[src/rtl/fetch_pkg.sv]
// Shared types and default constants for the instruction fetch unit.
package fetch_pkg;

    typedef enum logic [1:0] {
        S_IDLE  = 2'd0,
        S_REQ   = 2'd1,
        S_FULL  = 2'd2,
        S_REDIR = 2'd3
    } fetch_state_t;

    localparam logic [31:0] NOP_INSTR = 32'h0000_0000;
    localparam logic [31:0] PC_STEP   = 32'd4;
    localparam logic [31:0] RESET_PC  = 32'h0000_0000;

endpackage

[src/rtl/instr_fetch_unit_if.sv]
// Instruction-memory request/ack bus, EX redirect and the IF/ID valid/ready slot.
interface instr_fetch_unit_if #(
    parameter int XLEN = 32
);
    logic            imem_req;
    logic [XLEN-1:0] imem_addr;
    logic            imem_ack;
    logic [XLEN-1:0] imem_rdata;
    logic            redirect;
    logic [XLEN-1:0] redirect_pc;
    logic            id_valid;
    logic            id_ready;
    logic [XLEN-1:0] id_instr;
    logic [XLEN-1:0] id_pc;
    logic [XLEN-1:0] id_pc4;

    modport master (
        output imem_req, imem_addr,
        input  imem_ack, imem_rdata,
        input  redirect, redirect_pc,
        output id_valid, id_instr, id_pc, id_pc4,
        input  id_ready
    );

    modport slave (
        input  imem_req, imem_addr,
        output imem_ack, imem_rdata,
        output redirect, redirect_pc,
        input  id_valid, id_instr, id_pc, id_pc4,
        output id_ready
    );
endinterface

[src/rtl/fetch_skid_buf.sv]
// IF/ID output register with one hold entry that catches a fetch returning while decode stalls.
module fetch_skid_buf
    import fetch_pkg::*;
#(
    parameter int              XLEN        = 32,
    parameter logic [XLEN-1:0] FLUSH_INSTR = XLEN'(NOP_INSTR)
) (
    input  logic            clk_i,
    input  logic            rst_ni,
    input  logic            load_i,
    input  logic            push_i,
    input  logic            pop_i,
    input  logic            flush_i,
    input  logic            ready_i,
    input  logic [XLEN-1:0] instr_i,
    input  logic [XLEN-1:0] pc_i,
    output logic            valid_o,
    output logic [XLEN-1:0] instr_o,
    output logic [XLEN-1:0] pc_o
);

    logic            out_valid_q, out_valid_d;
    logic [XLEN-1:0] out_instr_q, out_instr_d;
    logic [XLEN-1:0] out_pc_q,    out_pc_d;
    logic            hold_valid_q, hold_valid_d;
    logic [XLEN-1:0] hold_instr_q, hold_instr_d;
    logic [XLEN-1:0] hold_pc_q,    hold_pc_d;

    always_comb begin
        out_valid_d  = out_valid_q;
        out_instr_d  = out_instr_q;
        out_pc_d     = out_pc_q;
        hold_valid_d = hold_valid_q;
        hold_instr_d = hold_instr_q;
        hold_pc_d    = hold_pc_q;

        if (flush_i) begin
            out_valid_d  = 1'b0;
            out_instr_d  = FLUSH_INSTR;
            hold_valid_d = 1'b0;
        end else begin
            if (load_i) begin
                out_valid_d = 1'b1;
                out_instr_d = instr_i;
                out_pc_d    = pc_i;
            end else if (pop_i && hold_valid_q) begin
                out_valid_d  = 1'b1;
                out_instr_d  = hold_instr_q;
                out_pc_d     = hold_pc_q;
                hold_valid_d = 1'b0;
            end else if (ready_i) begin
                // Slot consumed by decode (or already empty) with nothing to replace it.
                out_valid_d = 1'b0;
            end

            if (push_i) begin
                hold_valid_d = 1'b1;
                hold_instr_d = instr_i;
                hold_pc_d    = pc_i;
            end
        end
    end

    always_ff @(posedge clk_i) begin
        if (!rst_ni) begin
            out_valid_q  <= 1'b0;
            out_instr_q  <= FLUSH_INSTR;
            out_pc_q     <= '0;
            hold_valid_q <= 1'b0;
            hold_instr_q <= FLUSH_INSTR;
            hold_pc_q    <= '0;
        end else begin
            out_valid_q  <= out_valid_d;
            out_instr_q  <= out_instr_d;
            out_pc_q     <= out_pc_d;
            hold_valid_q <= hold_valid_d;
            hold_instr_q <= hold_instr_d;
            hold_pc_q    <= hold_pc_d;
        end
    end

    assign valid_o = out_valid_q;
    assign instr_o = out_instr_q;
    assign pc_o    = out_pc_q;

endmodule

[src/rtl/instr_fetch_unit.sv]
// Fetch stage: drives the next PC every cycle, fetches over req/ack and feeds decode.
module instr_fetch_unit
    import fetch_pkg::*;
#(
    parameter int              XLEN      = 32,
    parameter logic [XLEN-1:0] RESET_PC  = XLEN'(fetch_pkg::RESET_PC),
    parameter logic [XLEN-1:0] PC_STEP   = XLEN'(fetch_pkg::PC_STEP),
    parameter logic [XLEN-1:0] NOP_INSTR = XLEN'(fetch_pkg::NOP_INSTR)
) (
    input  logic              Clk,
    input  logic              Rst_n,
    input  logic [XLEN-1:0]   PCout,
    output logic [XLEN-1:0]   PCin,
    instr_fetch_unit_if.master bus
);

    fetch_state_t state_q, state_d;
    logic         slot_free;
    logic         load;
    logic         push;
    logic         pop;
    logic         flush;

    function automatic logic [XLEN-1:0] align_pc(input logic [XLEN-1:0] pc);
        return pc & ~XLEN'(3);
    endfunction

    function automatic logic [XLEN-1:0] seq_pc(input logic [XLEN-1:0] pc);
        return pc + PC_STEP;
    endfunction

    assign slot_free     = !bus.id_valid || bus.id_ready;
    assign bus.imem_addr = PCout;
    assign bus.id_pc4    = seq_pc(bus.id_pc);

    always_ff @(posedge Clk) begin
        if (!Rst_n) begin
            state_q <= S_IDLE;
        end else begin
            state_q <= state_d;
        end
    end

    // The PC register has no enable: every non-advancing cycle must feed PCout back.
    always_comb begin
        state_d      = state_q;
        PCin         = PCout;
        bus.imem_req = 1'b0;
        load         = 1'b0;
        push         = 1'b0;
        pop          = 1'b0;
        flush        = 1'b0;

        if (!Rst_n) begin
            PCin = RESET_PC;
        end else begin
            bus.imem_req = (state_q == S_REQ);
            if (bus.redirect) begin
                PCin    = align_pc(bus.redirect_pc);
                flush   = 1'b1;
                state_d = S_REDIR;
            end else begin
                case (state_q)
                    S_IDLE: begin
                        state_d = S_REQ;
                    end
                    S_REQ: begin
                        if (bus.imem_ack) begin
                            PCin = seq_pc(PCout);
                            if (slot_free) begin
                                load = 1'b1;
                            end else begin
                                push    = 1'b1;
                                state_d = S_FULL;
                            end
                        end
                    end
                    S_FULL: begin
                        if (bus.id_ready) begin
                            pop     = 1'b1;
                            state_d = S_REQ;
                        end
                    end
                    default: begin
                        state_d = S_REQ;
                    end
                endcase
            end
        end
    end

    fetch_skid_buf #(
        .XLEN        (XLEN),
        .FLUSH_INSTR (NOP_INSTR)
    ) u_skid (
        .clk_i   (Clk),
        .rst_ni  (Rst_n),
        .load_i  (load),
        .push_i  (push),
        .pop_i   (pop),
        .flush_i (flush),
        .ready_i (bus.id_ready),
        .instr_i (bus.imem_rdata),
        .pc_i    (PCout),
        .valid_o (bus.id_valid),
        .instr_o (bus.id_instr),
        .pc_o    (bus.id_pc)
    );

endmodule

[src/flat_wrapper.sv]
// flat-port wrapper written by rule: the top's interface ports become plain ports
module instr_fetch_unit_flat import fetch_pkg::*;
#(
    parameter int              XLEN      = 32,
    parameter logic [XLEN-1:0] RESET_PC  = XLEN'(fetch_pkg::RESET_PC),
    parameter logic [XLEN-1:0] PC_STEP   = XLEN'(fetch_pkg::PC_STEP),
    parameter logic [XLEN-1:0] NOP_INSTR = XLEN'(fetch_pkg::NOP_INSTR)
)
  (Clk, Rst_n, PCout, PCin, bus_imem_req, bus_imem_addr, bus_imem_ack, bus_imem_rdata, bus_redirect, bus_redirect_pc, bus_id_valid, bus_id_instr, bus_id_pc, bus_id_pc4, bus_id_ready);
  instr_fetch_unit_if #(.XLEN(XLEN)) bus_i ();
  input  logic Clk;
  input  logic Rst_n;
  input  logic [XLEN-1:0] PCout;
  output logic [XLEN-1:0] PCin;
  output wire logic [$bits(bus_i.imem_req)-1:0] bus_imem_req;
  output wire logic [$bits(bus_i.imem_addr)-1:0] bus_imem_addr;
  input wire logic [$bits(bus_i.imem_ack)-1:0] bus_imem_ack;
  input wire logic [$bits(bus_i.imem_rdata)-1:0] bus_imem_rdata;
  input wire logic [$bits(bus_i.redirect)-1:0] bus_redirect;
  input wire logic [$bits(bus_i.redirect_pc)-1:0] bus_redirect_pc;
  output wire logic [$bits(bus_i.id_valid)-1:0] bus_id_valid;
  output wire logic [$bits(bus_i.id_instr)-1:0] bus_id_instr;
  output wire logic [$bits(bus_i.id_pc)-1:0] bus_id_pc;
  output wire logic [$bits(bus_i.id_pc4)-1:0] bus_id_pc4;
  input wire logic [$bits(bus_i.id_ready)-1:0] bus_id_ready;
  assign bus_imem_req = bus_i.imem_req;
  assign bus_imem_addr = bus_i.imem_addr;
  assign bus_i.imem_ack = bus_imem_ack;
  assign bus_i.imem_rdata = bus_imem_rdata;
  assign bus_i.redirect = bus_redirect;
  assign bus_i.redirect_pc = bus_redirect_pc;
  assign bus_id_valid = bus_i.id_valid;
  assign bus_id_instr = bus_i.id_instr;
  assign bus_id_pc = bus_i.id_pc;
  assign bus_id_pc4 = bus_i.id_pc4;
  assign bus_i.id_ready = bus_id_ready;
  instr_fetch_unit #(.XLEN(XLEN), .RESET_PC(RESET_PC), .PC_STEP(PC_STEP), .NOP_INSTR(NOP_INSTR)) u_core (.Clk(Clk), .Rst_n(Rst_n), .PCout(PCout), .PCin(PCin), .bus(bus_i));
endmodule
[config.mk]
export PLATFORM = asap7
export DESIGN_NAME = instr_fetch_unit_flat
export DESIGN_NICKNAME = d
export VERILOG_FILES = /design/src/rtl/fetch_pkg.sv /design/src/rtl/instr_fetch_unit_if.sv /design/src/rtl/fetch_skid_buf.sv /design/src/rtl/instr_fetch_unit.sv /design/src/flat_wrapper.sv
export SDC_FILE = /design/constraint.sdc
export NUM_CORES = 1
export LEC_CHECK = 0
export ABC_AREA = 1
export BUFFER_PORTS_ARGS = -buffer_cell BUFx2_ASAP7_75t_R
export CAP_MARGIN = 5
export CORE_MARGIN = 1
export CORE_UTILIZATION = 45
export CORNER = BC
export DETAILED_ROUTE_END_ITERATION = 8
export GPL_TIMING_DRIVEN = 0
export PLACE_DENSITY = 0.74
export SLEW_MARGIN = 20
export SYNTH_ARGS = -nofsm -noshare
export SYNTH_HDL_FRONTEND = slang
export SYNTH_SLANG_ARGS = --single-unit
[constraint.sdc]
# times in ps, capacitances in fF
create_clock -name Clk -period 315 [get_ports Clk]
set_input_delay 15.75 -clock Clk [delete_from_list [all_inputs] [get_ports Clk]]
set_output_delay 15.75 -clock Clk [all_outputs]
set_load 0.5 [all_outputs]
# Word level (Yosys, flattened, before mapping)
# Cells that the tools add are included.
dict set report totals {
  output_inout_bits 162
  regBits 132
}
dict set report op_classes {
  n_reduce_logical 11
  n_addsub 2
  n_eq_ne 6
  n_bitwise 2
  n_mux 36
}
# cell count
set op_table {}
lappend op_table {{two-way mux 32 bit} 8}
lappend op_table {{adder 32 x 3 -> 32 bit (second input constant)} 2}
lappend op_table {{two-way mux 1 bit} 23}
lappend op_table {{!= test 3 bit (second input constant)} 3}
lappend op_table {{two-way mux 2 bit} 4}
lappend op_table {{AND reduction 2 bit} 3}
lappend op_table {{case mux 2 bit (2 select lines)} 1}
lappend op_table {{nonzero test 2 bit} 2}
lappend op_table {{AND reduction 3 bit} 1}
lappend op_table {{nonzero test 3 bit} 1}
lappend op_table {{== test 2 x 1 -> 1 bit (second input constant)} 1}
lappend op_table {{== test 2 bit (second input constant)} 1}
lappend op_table {{!= test 2 bit (second input constant)} 1}
lappend op_table {{inverter 1 bit} 2}
lappend op_table {{OR reduction 2 bit} 1}
lappend op_table {{logical AND 1 bit} 1}
lappend op_table {{zero test 1 bit} 1}
lappend op_table {{logical OR 1 bit} 1}

# Longest topological paths before layout
# Gate-level depths: netlist (run 1).
dict set report depth {
  depth_word 9
  depth_mapped 10
  mapped_depth_nobuf 8
}

# Hierarchy
# Synthesis (run 1) repeated with hierarchy kept, for this count alone.
dict set report unflattened {
  cells_unflattened 1065
  hier_area_um2 129.004
}
# module seq_area_each_um2 instances area_per_inst_um2 cells_per_inst
set by_module_without_submodules {}
lappend by_module_without_submodules {fetch_skid_buf 37.908 1 92.875 693}
lappend by_module_without_submodules {instr_fetch_unit 0.583 1 36.129 372}

# Worst setup path after synthesis (run 1)
# Ideal clock, no wire load.
dict set report synth_path {
  kind {register to output}
  start {reg u_core.u_skid.out_pc_q[2], in the netlist u_core.u_skid.pc_o[2]}
  end {out bus_id_pc4[18]}
  n_path_buf 0
  t_required_ps 299.2
  slack_ps 86.2
  stages_incl_launch_ff 8
  t_arrival_ps 213.1
  path_cell_list {DFFHQNx1 NOR2x1 NAND2x1 NOR2x2 NAND3x1 NOR2x1 AND2x2 XOR2x2}
}
dict set report synth_via {
  elab_chain_cells 1
}
# item line
set synth_lines {}
lappend synth_lines {{from (decl)} fetch_skid_buf.sv:24} ;# logic [XLEN-1:0] out_pc_q, out_pc_d;
lappend synth_lines {{from (signal assigned)} fetch_skid_buf.sv:75} ;# out_pc_q <= out_pc_d;
lappend synth_lines {{adder 32 x 3 -> 32 bit} instr_fetch_unit.sv:29} ;# return pc + PC_STEP;
lappend synth_lines {{to (decl)} flat_wrapper.sv:24} ;# output wire logic [$bits(bus_i.id_pc4)-1:0] bus_id_pc4;
# No other way between the ends.

# Worst setup path in the final report (run 1)
# Ends and elaborated chain as after synthesis.

==> results.ini, run 1 <==
[outcome]
status = finished, violations left
violations = hold timing

[sta]
setup_violations = 0
worstMarginPinSlew_ps = 59.5
timing.final.crit_share_pct = 95.8
rsz0062_at_grt = no
finalHoldViolCount = 1
clock_skew_ps = 7.39
min_period_ps = 302
fin_setup_tns_ps = 0
slew_headroom_pct = 81.4
final_max_slew_viol_count = 0
clock.fmax_mhz = 3310
hold_slack_ps = -0.316

[final_layout]
final_nets = 1611
post-route-util_pct = 60.0
diodes = 0
most-common-layout-cells = BUFx2, NAND2x1, AO21x1, DFFHQNx1, NOR2x1
syn2layout_area_growth_pct = 31.8
n_fill_cell = 1546
final_common_cell = BUFx2
drive_above_1_share_pct = 44.8

[global_route]
grt_usage_pct = 11.3
grt_pass1_wl_um = 5180
grt_overflow = 0
grt_max_degree = 17
grt_pass1_vias = 10216

[min_path]
hp-start = bus_imem_ack
hold_path.class = in -> reg
hold_depth = 5
holdPathEnd = u_core.state_q[0]

[place]
gp_congestion = 0.566
hpwl_um = 2570
port_buffers = 253

[setup_path]
worstSetupPathType = reg -> out
r2r_end = u_core.u_skid.instr_o[2]
reg2reg_slack_ps = 60
critPathLaunchType = register
critPathMaxFanout = 6
reg2reg_from = u_core.state_q[1]
cp.required_ps = 299
endpoint_kind = output port
cp.arrival_ps = 286
reg2regPathDepth = 9

[synthesis]
synth_cells = 1078
yosys_warnings = 1
ys_types = 28
syn_area_um2 = 128
synth_fp_nets = 1179
synth-seq-cells = 132
ys_seq_area_share_pct = 30.1
synth_area_per_cell_um2 = 0.119

[power_and_ir_drop]
ir_worst_vdd_mv = 4.39
power.density_nw_per_um2 = 10400
power_leakage_nw = 103

[route]
drc_errors = 0
drtIter0Drc = 163
ant_nets = 0
via_count = 11021
firstDrtPassIters = 4
wl_per_cell_um = 2.05
avgViaCountPerCell = 6.69
wirelength_um = 3380

[clock_tree]
cts_tree = built
cts_max_level = 4
cts_num_sinks = 132
path_clk_slew_ps = 13
worstSkewPairLatency_ps = 65
cts_buffers = 17
cts-root-buf = BUFx4
clockBufferDepth = 2

[floorplanning]
die_x_um = 18.9
dieArea_um2 = 356
ios = 263
start_util_pct = 45.5
num_rows = 62
coreArea_um2 = 281
die_h_um = 18.9

[job]
max-cap-violations = 0

[flip-flops by register name, summed over array words and instances (netlist names)]
signal / cells
u_core.u_skid.hold_instr_q: 32
u_core.u_skid.hold_pc_q: 32
u_core.u_skid.instr_o: 32
u_core.u_skid.pc_o: 32
u_core.state_q: 2
u_core.u_skid.hold_valid_q: 1
u_core.u_skid.valid_o: 1
[per-layer routing]
layer | vias to the layer above | share of wire [%] | routed length, um | global-route usage [%]
M7 | - | 0 | 0 | 0
M6 | 0 | 0 | 0 | 0
M5 | 0 | 3.5 | 117 | 2.94
M4 | 151 | 9.9 | 336 | 3.56
M3 | 715 | 48 | 1610 | 22.5
M2 | 5813 | 39 | 1320 | 26.0
M1 | 4342 | - | - | -
[report_power, final]
part	internal [mW]	total (mW)	switching (mW)
clock network	0.519	0.813	0.295
logic	0.143	0.285	0.142
registers	0.641	0.649	0.00742
[metrics by stage]
| step | instances | worst slack [ps] | instance area [um2] | power, mW |
|---|---|---|---|---|
| finish | 1647 | 13.3 | 169 | 1.75 |
| detailed placement | 1455 | 50.0 | 150 | 0.910 |
| global placement | 1455 | 51.5 | 150 | 0.909 |
| floorplan | 1078 | 86.2 | 128 | 0.814 |
| global route | 1647 | 0.0538 | 169 | 1.78 |
| CTS | 1633 | 4.97 | 168 | 1.74 |
[cells by family after synthesis]
family          after synthesis  synth area share [%]
simple gates                337                  25.0
buf+inv                     228                  10.5
compound gates              334                  28.4
flops                       132                  30.1
xor+xnor                     47                  5.90
[synthesized netlist by cell type]
cell type / count / area share (%)
AOI21x1: 85 / 7.8
NAND3x1: 17 / 2.1
AOI211x1: 32 / 4.4
NAND3x2: 1 / 0.23
AND4x1: 8 / 0.64
XNOR2x2: 7 / 0.88
XOR2x2: 40 / 5.0
NOR2x2: 2 / 0.23
AND3x1: 20 / 1.4
INVx1: 116 / 4.0
INVx4: 1 / 0.068
INVx2: 4 / 0.18
NOR2x1: 117 / 8.0
AO32x1: 1 / 0.091
BUFx3: 10 / 0.68
NAND2x2: 1 / 0.11
OA211x2: 31 / 2.8
AND2x2: 10 / 0.68
DFFHQNx1: 132 / 30
OR4x1: 1 / 0.080
NOR3x1: 8 / 1.0
AO21x1: 139 / 9.5
OAI21x1: 17 / 1.6
OA21x2: 29 / 2.3
NOR3x2: 1 / 0.23
BUFx2: 94 / 5.4
BUFx4f: 3 / 0.27
NAND2x1: 151 / 10
[critical path, cell delays in order, from the launching register on]
cell and delay [ps]:
DFFHQNx2 50, NOR2x1 20, NAND2x2 19, NOR2x2 19, NAND3x2 28, NOR2x1 24
AND2x2 25, XOR2x2 24, BUFx2 12
[timing repair]
| action | CTS | global route |
|---|---|---|
| gates resized for setup | 2 | 2 |
| pin swaps | 0 | 2 |
| setup buffers | 0 | 1 |
| hold endpoints to repair | 130 | 13 |
| hold buffers | 146 | 13 |
| setup endpoints to repair | 10 | 6 |
| gates cloned | 0 | 0 |
[how the worst max path moves through the flow]
stage	slack, ps	cells past startpoint	end	startpoint
floorplan	86	7	bus_id_pc4[18]	u_core.u_skid.pc_o[2]
global placement	52	8	bus_id_pc4[18]	u_core.u_skid.pc_o[2]
detailed placement	50	8	bus_id_pc4[18]	u_core.u_skid.pc_o[2]
CTS	5	8	bus_id_pc4[18]	u_core.u_skid.pc_o[2]
global route	0.05	8	bus_id_pc4[18]	u_core.u_skid.pc_o[2]
finish	13	8	bus_id_pc4[18]	u_core.u_skid.pc_o[2]
[cell type report]
type,count,area (um2),area share (%)
buffer,107,8.08,4.79
clock buffer,24,5.50,3.26
clock inverter,8,1.25,0.744
inverter,121,5.39,3.20
multi-input combinational,718,76.1,45.1
sequential,132,38.5,22.9
tap,124,3.62,2.14
timing repair buffer,413,30.1,17.9
No activity file was read; power rests on OpenSTA's default activity.
==> inputs of run 2 (changes only) <==
Settings changed: CORE_UTILIZATION 45 to 58, PLACE_DENSITY 0.74 to 0.9.
==> results.ini, run 2 (synthesis gave the netlist of run 1 again) <==
[outcome]
status = complete, no violations

[clock_tree]
path_clk_slew_ps = 14
clockBufferDepth = 2
cts_max_level = 4
cts_buffers = 17
cts_tree = built
cts_num_sinks = 132
worstSkewPairLatency_ps = 63
cts-root-buf = BUFx4

[final_layout]
final_common_cell = BUFx2
syn2layout_area_growth_pct = 31.4
drive_above_1_share_pct = 44.6
final_nets = 1608
diodes = 0
most-common-layout-cells = BUFx2, NAND2x1, AO21x1, DFFHQNx1, NOR2x1

[global_route]
grt_pass1_wl_um = 5440
grt_max_degree = 17
grt_usage_pct = 14.9
grt_pass1_vias = 10798
grt_overflow = 0

[min_path]
hold_path.class = in -> reg

[power_and_ir_drop]
power_frac_comb_pct = 16.7
clockPowerShare_pct = 45.4
p_switching_mw = 0.467
power.density_nw_per_um2 = 10200
switching_share_pct = 27.2
power_leakage_nw = 102
power_frac_seq_pct = 37.9
ir_worst_vdd_mv = 5.24
total_power_mw = 1.71
internal-power_mw = 1.25

[floorplanning]
start_util_pct = 59.3
num_rows = 54
coreArea_um2 = 216
die_h_um = 16.8
ios = 263
dieArea_um2 = 284
die_x_um = 16.8

[sta]
final_max_slew_viol_count = 0
min_period_ps = 305
setup_ws_ps = 9.51
setup_violations = 0
timing.final.crit_share_pct = 97.0
clock.fmax_mhz = 3270
clock_skew_ps = 4.49
worstMarginPinSlew_ps = 62.1
finalHoldViolCount = 0
slew_headroom_pct = 80.6

[route]
wl_m3_um = 1830
m2Wirelength_um = 1130
ant_nets = 0
avgViaCountPerCell = 7.06
wl_m4_um = 485
drtIter0Drc = 252
wl_per_cell_um = 2.20
firstDrtPassIters = 4
wirelength_um = 3590
drc_errors = 0
via_count = 11489

[setup_path]
worstSetupPathType = reg -> out
cp.required_ps = 299
worstPathCellList = NOR2x1, NAND2x2, NOR2x2, NAND3x2, NOR2x1, AND2x2, XOR2x2, BUFx2
critPathLaunchType = register
path_buf_inv = 1
path_delay_family = simple AND/OR/NAND/NOR gates
slowest_stage = DFFHQNx1
cp.arrival_ps = 290
crit_path_max_incr_delay_ps = 51
crit_path_frequent_cell = NOR2x1
endpoint_kind = output port
critPathMaxFanout = 6

[job]
max-cap-violations = 0

[place]
port_buffers = 253
hpwl_um = 2480
gp_congestion = 0.572
dp_worst_setup_slack_ps = 51.1

==> run 2: cell count changes in the layout (fill, tap and decap cells not counted), sizes merged <==
cell     change
BUF          -6
INV          +1
CKINVDC      +2
==> run 2: tightest hold or removal path: stages <==
cell	delay, ps
BUFx2	11
BUFx2	12
BUFx2	14
INVx1	6
AO21x1	13
AOI21x1	6
==> run 2: path summary, 6_finish.rpt <==
check | from | end | slack [ps] | depth (start not counted)
setup / recovery | u_core.u_skid.pc_o[3] | bus_id_pc4[18] | 10 | 8
hold / removal | bus_imem_rdata[23] | u_core.u_skid.hold_instr_q[23] | 2 | 6
setup reg to reg | u_core.state_q[1] | u_core.u_skid.instr_o[24] | 59 | 9
hold reg to reg | u_core.u_skid.hold_instr_q[8] | u_core.u_skid.hold_instr_q[8] | 36 | 1
==> run 2: area by class of cell <==
type,instances,area (um2)
timing repair buffer,410,29.9
sequential,132,38.5
multi-input combinational,718,76.1
buffer,107,8.08
tap,108,3.15
inverter,121,5.39
clock buffer,21,4.80
clock inverter,11,2.04
fill,846,47.8
==> run 2: power by group through the flow <==
stage / Sequential (mW) / Clock, mW / Combinational, mW
finish: 0.649 / 0.778 / 0.286
detailed placement: 0.669 / 0 / 0.239
floorplan: 0.667 / 0 / 0.147
global route: 0.649 / 0.797 / 0.295
global placement: 0.669 / 0 / 0.238
CTS: 0.649 / 0.773 / 0.280
==> run 2: routing by layer <==
metal / vias to the layer above / share of wire [%] / track usage, %
M1: 4336 / - / -
M2: 6015 / 31 / 31.4
M3: 964 / 51 / 31.9
M4: 174 / 14 / 4.49
M5: 0 / 4.0 / 4.40
M6: 0 / 0 / 0
M7: - / 0 / 0
==> run 2: repair_timing <==
item	in CTS	in global routing
gates resized for setup	2	0
cloned	0	0
setup buffers	0	2
hold buffers	151	4
pin swaps	0	1
hold endpoints to repair	130	4
endpoints found under the setup margin	10	2
==> run 2: stage by stage <==
step	hold WS [ps]	instances	setup TNS [ps]	util [%]	instance area, um2
2_1_floorplan	18.4	1078	0	-	128
3_3_place_gp	33.3	1439	0	69.3	149
3_5_place_dp	34.0	1439	0	69.3	149
4_1_cts	0.147	1622	0	77.6	167
5_1_grt	0.470	1628	-1.14	77.9	168
6_report	1.98	1628	0	77.9	168
==> inputs of run 3 (changes only) <==
Settings changed: CORE_UTILIZATION 58 to 55, PLACE_DENSITY 0.9 to 0.91.
Clock period 315 ps to 330 ps, I/O delays scaled along.
==> results.ini, run 3 (synthesis gave the netlist of run 1 again) <==
[sta]
setup_violations = 0
slew_headroom_pct = 81.0
hold_slack_ps = 1.67
setup_ws_ps = 19.2
clock_skew_ps = 4.07
finalHoldViolCount = 0
fin_setup_tns_ps = 0
final_max_slew_viol_count = 0
clock.fmax_mhz = 3220
worstMarginPinSlew_ps = 60.7
min_period_ps = 311
timing.final.crit_share_pct = 94.2
rsz0062_at_grt = no

[final_layout]
final_common_cell = BUFx2
instances_no_fill = 1616
most-common-layout-cells = BUFx2, NAND2x1, AO21x1, DFFHQNx1, NOR2x1
final_nets = 1592
diodes = 0
syn2layout_area_growth_pct = 30.2
seq_area_um2 = 38.5
stdcell_area_um2 = 166
n_fill_cell = 1014
multi_input_area_um2 = 76.1
drive_above_1_share_pct = 44.0

[setup_path]
critPathLaunchType = register
slowest_stage = DFFHQNx1
worstPathCellList = NOR2x1, NAND2x2, NOR2x2, NAND3x2, NOR2x1, AND2x2, XOR2x2, BUFx2
worstSetupPathType = reg -> out
cp.required_ps = 314
cp.arrival_ps = 294
endpoint_kind = output port
reg2regPathDepth = 9
reg2reg_slack_ps = 78
crit_path_frequent_cell = NOR2x1
r2r_end = u_core.u_skid.pc_o[30]
crit_path_max_incr_delay_ps = 51
critPathMaxFanout = 6
reg2reg_from = u_core.state_q[1]

[min_path]
hold_path.class = in -> reg
hp-start = bus_imem_rdata[10]
holdPathEnd = u_core.u_skid.hold_instr_q[10]
hold_depth = 6

[place]
port_buffers = 253
dp_worst_setup_slack_ps = 63.3
gp_congestion = 0.576
dpl_cell_area_um2 = 150
dp_cells = 1443
hpwl_um = 2520

[power_and_ir_drop]
p_switching_mw = 0.424
clockPowerShare_pct = 45.4
power_frac_comb_pct = 16.6
switching_share_pct = 26.1
ir_worst_vdd_mv = 5.05
internal-power_mw = 1.20
power_leakage_nw = 102
power.density_nw_per_um2 = 9790
power_frac_seq_pct = 38.0

[route]
wirelength_um = 3540
ant_nets = 0
avgViaCountPerCell = 7.03
firstDrtPassIters = 4
drtIter0Drc = 165
via_count = 11366
wl_per_cell_um = 2.19
drc_errors = 0

[floorplanning]
die_h_um = 17.2
start_util_pct = 55.7
dieArea_um2 = 297
die_x_um = 17.2
coreArea_um2 = 229
num_rows = 56
ios = 263

[clock_tree]
cts-root-buf = BUFx4
cts_buffers = 17
worstSkewPairLatency_ps = 63
clockBufferDepth = 2
cts_tree = built
cts_num_sinks = 132
path_clk_slew_ps = 14
cts_max_level = 4
cts_setup_buffers = 0

[global_route]
grt_usage_pct = 14.2
grt_overflow = 0
grt_max_degree = 17
grt_pass1_vias = 10809
grt_pass1_wl_um = 5470

[outcome]
status = complete, no violations

[job]
max-cap-violations = 0

[run 3: cell types whose count changed in the layout (fill, tap and decap cells not counted), sizes merged]
cell     previous run  this run
BUF               538       524
CKINVDC             4         2
[run 3: critical path: cells and delay by family (launching register included)]
kind	cells	cell delay, ps
xor gates and xnor gates	1	24
DFF	1	51
buffers and inverters	1	12
and+or+nand+nor	6	142
[run 3: how the worst max path moves through the flow]
stage                               start              to  slack, ps
floorplan           u_core.u_skid.pc_o[2]  bus_id_pc4[18]        100
global placement    u_core.u_skid.pc_o[2]  bus_id_pc4[18]         68
detailed placement  u_core.u_skid.pc_o[2]  bus_id_pc4[18]         63
CTS                 u_core.u_skid.pc_o[2]  bus_id_pc4[18]         11
global route        u_core.u_skid.pc_o[2]  bus_id_pc4[18]          7
finish              u_core.u_skid.pc_o[2]  bus_id_pc4[18]         19
[run 3: power by group through the flow]
stage	clock, mW	sequential, mW	combinational, mW
after floorplan	0	0.637	0.140
after global placement	0	0.638	0.227
after detailed placement	0	0.638	0.229
after CTS	0.739	0.620	0.266
after global routing	0.757	0.620	0.280
final	0.740	0.619	0.270
[run 3: area by class of cell]
cell class              instances  share of cell area [%]
clock buffers                  23                    3.07
plain buffers                 107                    4.85
repair buffers                394                    17.3
clock inverters                 9                   0.797
flip-flops and latches        132                    23.1
multi-input cells             718                    45.7
well taps                     112                    1.96
inverters                     121                    3.24
[run 3: stage by stage]
step	power [mW]	util, %
floorplan	0.777	-
global placement	0.865	65.2
detailed placement	0.867	65.2
CTS	1.62	72.5
global route	1.66	72.6
finish	1.63	72.6
[run 3: routing by layer]
layer,GRT usage [%],routed length (um)
M7,0,0
M5,4.65,174
M4,3.83,459
M2,31.2,1170
M6,0,0
M3,29.2,1730
[run 3: repair_timing]
| item | in CTS | in global routing |
|---|---|---|
| hold buffers | 139 | 2 |
| endpoints found under the hold margin | 130 | 2 |
| endpoints found under the setup margin | 2 | 2 |
| pin swaps | 0 | 0 |
| gates resized for setup | 1 | 1 |
